[src/rtl/seg_scan_ctrl_if.sv]
// seg_scan_ctrl_if: load handshake and display bus between the SAP-1 output register and the scan controller
interface seg_scan_ctrl_if #(
  parameter int DIGITS = 4
);
  logic                en;
  logic [4*DIGITS-1:0] value;
  logic                load_valid;
  logic                load_ready;
  logic [3:0]          bcd;
  logic [DIGITS-1:0]   digit_an;
  logic                frame_done;
  modport master (
    output en, value, load_valid,
    input  load_ready, bcd, digit_an, frame_done
  );
  modport slave (
    input  en, value, load_valid,
    output load_ready, bcd, digit_an, frame_done
  );
endinterface

[src/rtl/seg_scan_ctrl.sv]
// seg_scan_ctrl: time-multiplexed seven-segment scan controller; define SEG_LZ_BLANK_EN for leading-zero blanking
module seg_scan_ctrl #(
  parameter int DIGITS      = 4,
  parameter int REFRESH_DIV = 50000
) (
  input logic            clk,
  input logic            rst,
  seg_scan_ctrl_if.slave bus
);
  localparam int PW = $clog2(REFRESH_DIV);
  localparam int IW = $clog2(DIGITS);
  localparam int VW = 4 * DIGITS;
  localparam logic [PW-1:0] PMAX = PW'(REFRESH_DIV - 1);
  localparam logic [IW-1:0] IMAX = IW'(DIGITS - 1);
  typedef enum logic {IDLE, SCAN} state_t;
  state_t state, state_n;
  logic [VW-1:0] active, active_n, pending, pending_n;
  logic pend_full, pend_full_n, have_val, have_val_n;
  logic [PW-1:0] pcnt, pcnt_n;
  logic [IW-1:0] idx, idx_n;
  logic [3:0] bcd, bcd_n;
  logic [DIGITS-1:0] an, an_n, lit;
  logic fd, fd_n, accept, tick, fend;
  assign bus.load_ready = !pend_full;
  assign bus.bcd        = bcd;
  assign bus.digit_an   = an;
  assign bus.frame_done = fd;
  // Next state: load routing, slot/frame counting, frame-boundary value swap and registered display outputs
  always_comb begin
    accept      = bus.load_valid && !pend_full;
    tick        = state == SCAN && pcnt == PMAX;
    fend        = tick && idx == IMAX;
    state_n     = state;
    active_n    = active;
    pending_n   = pending;
    pend_full_n = pend_full;
    have_val_n  = have_val;
    pcnt_n      = '0;
    idx_n       = '0;
    fd_n        = fend;
    if (state == IDLE) begin
      if (accept) begin
        active_n   = bus.value;
        have_val_n = 1'b1;
      end
      if (bus.en && have_val_n) state_n = SCAN;
    end else begin
      if (fend && pend_full) begin
        active_n    = pending;
        pend_full_n = 1'b0;
      end else if (accept) begin
        pending_n   = bus.value;
        pend_full_n = 1'b1;
      end
      if (bus.en) begin
        pcnt_n = tick ? '0 : pcnt + 1'b1;
        idx_n  = tick ? (idx == IMAX ? '0 : idx + 1'b1) : idx;
      end else state_n = IDLE;
    end
`ifdef SEG_LZ_BLANK_EN
    begin
      logic acc;
      acc = 1'b0;
      for (int i = DIGITS - 1; i >= 0; i--) begin
        acc    = acc | (|active_n[4*i +: 4]);
        lit[i] = acc || (i == 0);
      end
    end
`else
    lit = '1;
`endif
    bcd_n = state_n == SCAN ? active_n[4*idx_n +: 4] : 4'd0;
    an_n  = (state_n == SCAN && lit[idx_n]) ? DIGITS'(1) << idx_n : '0;
  end
  // State and output registers, cleared asynchronously
  always_ff @(posedge clk or posedge rst) begin
    if (rst) begin
      state     <= IDLE;
      active    <= '0;
      pending   <= '0;
      pend_full <= 1'b0;
      have_val  <= 1'b0;
      pcnt      <= '0;
      idx       <= '0;
      bcd       <= '0;
      an        <= '0;
      fd        <= 1'b0;
    end else begin
      state     <= state_n;
      active    <= active_n;
      pending   <= pending_n;
      pend_full <= pend_full_n;
      have_val  <= have_val_n;
      pcnt      <= pcnt_n;
      idx       <= idx_n;
      bcd       <= bcd_n;
      an        <= an_n;
      fd        <= fd_n;
    end
  end
endmodule

[src/flat_wrapper.sv]
// flat-port wrapper written by rule: the top's interface ports become plain ports
module seg_scan_ctrl_flat 
#(
  parameter int DIGITS      = 4,
  parameter int REFRESH_DIV = 50000
)
  (clk, rst, bus_en, bus_value, bus_load_valid, bus_load_ready, bus_bcd, bus_digit_an, bus_frame_done);
  seg_scan_ctrl_if #(.DIGITS(DIGITS)) bus_i ();
  input logic clk;
  input logic rst;
  input wire logic [$bits(bus_i.en)-1:0] bus_en;
  input wire logic [$bits(bus_i.value)-1:0] bus_value;
  input wire logic [$bits(bus_i.load_valid)-1:0] bus_load_valid;
  output wire logic [$bits(bus_i.load_ready)-1:0] bus_load_ready;
  output wire logic [$bits(bus_i.bcd)-1:0] bus_bcd;
  output wire logic [$bits(bus_i.digit_an)-1:0] bus_digit_an;
  output wire logic [$bits(bus_i.frame_done)-1:0] bus_frame_done;
  assign bus_i.en = bus_en;
  assign bus_i.value = bus_value;
  assign bus_i.load_valid = bus_load_valid;
  assign bus_load_ready = bus_i.load_ready;
  assign bus_bcd = bus_i.bcd;
  assign bus_digit_an = bus_i.digit_an;
  assign bus_frame_done = bus_i.frame_done;
  seg_scan_ctrl #(.DIGITS(DIGITS), .REFRESH_DIV(REFRESH_DIV)) u_core (.clk(clk), .rst(rst), .bus(bus_i));
endmodule
[config.mk]
export PLATFORM = ihp-sg13g2
export DESIGN_NAME = seg_scan_ctrl_flat
export DESIGN_NICKNAME = d
export VERILOG_FILES = /design/src/rtl/seg_scan_ctrl_if.sv /design/src/rtl/seg_scan_ctrl.sv /design/src/flat_wrapper.sv
export SDC_FILE = /design/constraint.sdc
export NUM_CORES = 1
export LEC_CHECK = 0
export ABC_CLOCK_PERIOD_IN_PS = 1950
export BUFFER_PORTS_ARGS = -buffer_cell sg13g2_buf_2
export CAP_MARGIN = 20
export CORE_ASPECT_RATIO = 0.75
export CORE_MARGIN = 20
export CORE_UTILIZATION = 35
export DETAILED_ROUTE_END_ITERATION = 8
export SLEW_MARGIN = 15
export SYNTH_ARGS = -nofsm -noshare
export SYNTH_HDL_FRONTEND = slang
export SYNTH_SLANG_ARGS = --single-unit
export TNS_END_PERCENT = 5
[constraint.sdc]
create_clock -name clk -period 1.95 [get_ports clk]
set_input_delay 0.39 -clock clk [delete_from_list [all_inputs] [get_ports clk]]
set_output_delay 0.39 -clock clk [all_outputs]
set_load 0.1 [all_outputs]
---- Word level (Yosys, flattened, before mapping) ----
Cells that the tools add are included.
cells by class
  order comparisons ....................... 1
  $add $sub $neg .......................... 2
  equal/unequal tests ..................... 2
  muxes and demuxes ....................... 21
  shift operators ......................... 2
  bitwise logic cells ..................... 1
  reductions and logical operators ........ 10
operator list
  operator                 count
  $mux W16                 6
  $add A16 B1 Y16 const B  1
  $eq A16 B16 Y1 const B   1
  $shiftx A16 B5 Y4        1
  $mux W1                  8
  $mux W2                  4
  $mux W4                  2
  $logic_and A1 B1 Y1      6
  $shl A1 B2 Y4 const A    1
  $lt A2 B3 Y1 const B     1
  $reduce_and A3 Y1        1
  $add A2 B1 Y2 const B    1
  $bmux W1 S2              1
  $eq A2 B2 Y1 const B     1
  $reduce_and A2 Y1        1
  $reduce_bool A2 Y1       1
  $logic_not A1 Y1         1
  $not A1 Y1               1
word-level totals
  bits in registers ....................... 62
  logic and storage cells ................. 49
  input port bits ......................... 20

---- Longest topological paths before layout ----
  depth after elaboration ................. 9
  depth in mapped cells ................... 8
  mapped depth without buffers ............ 6

---- Least setup slack after synthesis ----
No wires, ideal clock.
  path kind ............................... register to register
  start ................................... reg u_core.pcnt[0]
  end ..................................... reg u_core.bcd[3] (netlist: u_core.bus.bcd[3])
  period minus slack after synthesis ...... 1.510 ns
  data arrival time ....................... 1.389 ns
  required time ........................... 1.829 ns
  stages on the path, launching flop included .. 9
  slack ................................... 0.440 ns
  path through ............................ dfrbpq_1 nand4_1 or4_1 buf_4 nor3_2 buf_8 mux2_2 and2_1 or3_1
between the ends
  longest elaborated chain between the ends .. 8
RTL lines
  element                  line                 RTL
  start, declared          seg_scan_ctrl.sv:19  logic [PW-1:0] pcnt, pcnt_n;
  start signal, assigned   seg_scan_ctrl.sv:94  pcnt <= pcnt_n;
  $eq A16 B16 Y1 (*)       seg_scan_ctrl.sv:31  tick = state == SCAN && pcnt == PMAX;
  $logic_and A1 B1 Y1 (*)  seg_scan_ctrl.sv:31
  $logic_and A1 B1 Y1      seg_scan_ctrl.sv:32  fend = tick && idx == IMAX;
  $logic_and A1 B1 Y1      seg_scan_ctrl.sv:48  if (fend && pend_full) begin
  $mux W16                 seg_scan_ctrl.sv:48
  $mux W16                 seg_scan_ctrl.sv:41  if (state == IDLE) begin
  $shiftx A16 B5 Y4 (*)    seg_scan_ctrl.sv:72  bcd_n = state_n == SCAN ? active_n[4*idx_n +: 4] : 4'd0;
  $mux W4 (*)              seg_scan_ctrl.sv:72
  net u_core.bcd_n[3]      seg_scan_ctrl.sv:21  logic [3:0] bcd, bcd_n;
  end signal, assigned     seg_scan_ctrl.sv:96  bcd <= bcd_n;
  end, declared            seg_scan_ctrl.sv:21
Mark *: on every way through the listed nets, which the timed path passes. The rest lies on a longest branch.
A chain may end at the register's enable or synchronous reset.

---- Worst setup path after layout ----
  start ................................... reg u_core.pcnt[0]
  end ..................................... reg u_core.bcd[0] (netlist: u_core.bus.bcd[0])
Same word-level chain as after synthesis.

==> metrics <==
status finished with violations; violated checks fanout limit; arrival time worst endpoint 1.92 ns; GR Util All Layers 0.0536; CP max stage delay 0.32 ns; Via density ~6.4; clock sinks 62; n_taps 0; Fill cells 915; share of cells above drive strength 1 0.164; area grow syn2layout 19.0%; via count of the first global-routing pass approximately 2,500; top post-synthesis cells by area dfrbpq_1 (54%), mux2_1 (13%), nor2_1 (3.0%); Final setup viols 0; worst path required time ~2.1 ns; Die W between 150 and 200 um; Primary FF master, synth dfrbpq_1; H-Tree Depth 4; worst-path cell chain nand4_1, or4_1, nor3_2, buf_2, mux2_2, a221oi_1, or3_1; Post-Synthesis Cell Area 0.00566 mm2; Iter 0 DRT Violations between 90 and 100; root buffer cell buf_8; worst reg2reg startpoint u_core.pcnt[0]; final setup TNS 0 ns; Critical Path Start u_core.pcnt[0]; first-pass GRT wire length between 15 and 20 mm; post-synth cell types 33; TritonRoute pass-1 iters 4; total die area between 0.02 and 0.03 mm2; gpl congestion 0.474; Crit-path slowest cell or4_1; TritonCTS Buffers 17; Final Cell Area 0.00673 mm2; antenna-violating nets left 0; drc violations 0; initial antenna violation count 0; VDD IR-drop max approximately 7000 uV; most frequent cell after synthesis dfrbpq_1; largest net degree at the start of global routing 17; syn_nets between 300 and 400; final HPWL from detailed placement 7.69 mm; Post-Synthesis Cells approximately 290; HP Class input pin to register; period utilisation layout 0.890; CP endpoint kind register; effective utilization at floorplan 0.365; Avg Inst Size Synth 19.6 um2; Static Leak between 500 and 600 nW; Worst Setup Path Type register to register; Clock transition at path regs around 0.030 ns; leading area contributor after synthesis dfrbpq_1; Max Buffers Root-to-Sink 2; IO buf count 29; hold path start bus_value[15]; Core Region 0.0155 mm2; power density cells 526 mW/mm2; via count between 2,000 and 2,500; DR WL/cell between 20 and 30 um; Die Ht around 150 um; crit-path max FO 8; num ports 30; Detailed Route WL 10.2 mm; Ant. Diodes 0; FMAX around 580 MHz; hold buffer count at CTS 0; Final Hold Fails 0; CTS tree built; YS warnings 1; max-fanout violation count 1; total grt overflow 0; share of the synthesized area in the top cell type 0.537; Startpoint Class register; fin. max-slew vios 0; # rows 28; register area share after synthesis 0.537; cts repair resizes 0; setup bufs post-CTS 0; Area after DPL approximately 0.006 mm2; CP Buf/Inv Count 1; Yosys reg bits just over 60; RSZ-0062 raised after global routing no; # Max-Cap Violations 0; synth cell count leaders dfrbpq_1 (62), mux2_1 (41), nor2_1 (23), nand2_1 (18), nand2b_1 (16); worst slew pin tran approximately 0.40 ns; Slew headroom 0.841; nets ~370; minimum clock period 1.74 ns; setup skew after layout approximately 0.016 ns; critical path's top delay family simple AND/OR/NAND/NOR gates; worst skew pair latency roughly 0.30 ns
-- metrics by stage --
stage / setup WS (ns) / power [mW] / std cells / hold slack, ns / util
detailed placement: 0.232 / 1.87 / 334 / 0.294 / 0.385
global route: 0.0446 / 3.64 / 353 / 0.240 / 0.435
floorplan: 0.265 / 1.83 / 289 / 0.264 / -
global placement: 0.311 / 1.87 / 334 / 0.292 / 0.385
finish: 0.214 / 3.54 / 353 / 0.289 / 0.435
CTS: 0.220 / 3.57 / 353 / 0.274 / 0.435
-- power breakdown --
part           switching [mW]  internal (mW)
logic                  0.0468         0.0506
registers              0.0103           1.75
clock network           0.457           1.23
-- state kept, by name, indices dropped and copies added, names as in the netlist --
register	flops
u_core.pend_full	1
u_core.idx	2
u_core.pending	16
u_core.bus.digit_an	4
u_core.active	16
u_core.pcnt	16
u_core.state	1
u_core.bus.frame_done	1
u_core.have_val	1
u_core.bus.bcd	4
-- placed cells by master (no fill, tap or decap), types with 2 or more instances in the layout --
| cell | instances |
|---|---|
| dfrbpq_1 | 62 |
| mux2_1 | 41 |
| buf_2 | 32 |
| buf_1 | 28 |
| nor2_1 | 23 |
| nand2_1 | 18 |
| nand2b_1 | 16 |
| buf_16 | 16 |
| o21ai_1 | 15 |
| inv_1 | 15 |
| xor2_1 | 10 |
| nand4_1 | 9 |
| a21oi_1 | 8 |
| and2_1 | 7 |
| nor3_1 | 7 |
| mux2_2 | 6 |
| nand3_1 | 5 |
| nor4_1 | 5 |
| xnor2_1 | 5 |
| and3_1 | 4 |
| nor2b_1 | 4 |
| a221oi_1 | 4 |
| or3_1 | 3 |
| or4_1 | 2 |
-- metal layers --
layer,routed length [um],share of wire,global-route usage,up-vias
Metal4,86,0.0084,0,0
Metal2,4790,0.47,0.117,1073
Metal3,5310,0.52,0.0990,21
Metal5,0,0,0,-
Metal1,-,-,-,1179
-- layout make-up --
| class | count | area [um2] | area share |
|---|---|---|---|
| Inverter | 13 | 70.8 | 0.0105 |
| Timing Repair Buffer | 60 | 494 | 0.0733 |
| Clock buffer | 17 | 749 | 0.111 |
| Sequential cell | 62 | 3040 | 0.451 |
| Clock inverter | 2 | 10.9 | 0.00162 |
| Multi-Input combinational cell | 199 | 2370 | 0.352 |
-- path summary, 6_finish.rpt --
| path | end | slack (ns) | cells past startpoint |
|---|---|---|---|
| min reg2reg | u_core.have_val | 0.30 | 1 |
| min in group asynchronous | u_core.active[13] | 0.47 | 2 |
| max in group asynchronous | u_core.bus.digit_an[0] | 0.98 | 4 |
| min | u_core.pending[15] | 0.29 | 2 |
| max | u_core.bus.bcd[0] | 0.21 | 7 |
| max reg2reg | u_core.bus.bcd[0] | 0.21 | 7 |
-- cells by family after synthesis --
group	Yosys count	share of synthesized area
and+or+nand+nor	109	0.179
DFF	62	0.537
muxes	47	0.153
AOI/OAI and AO/OA	28	0.0494
buffers and inverters	28	0.0439
xor gates and xnor gates	15	0.0385
Note: power is estimated with default switching activity, not from simulation.
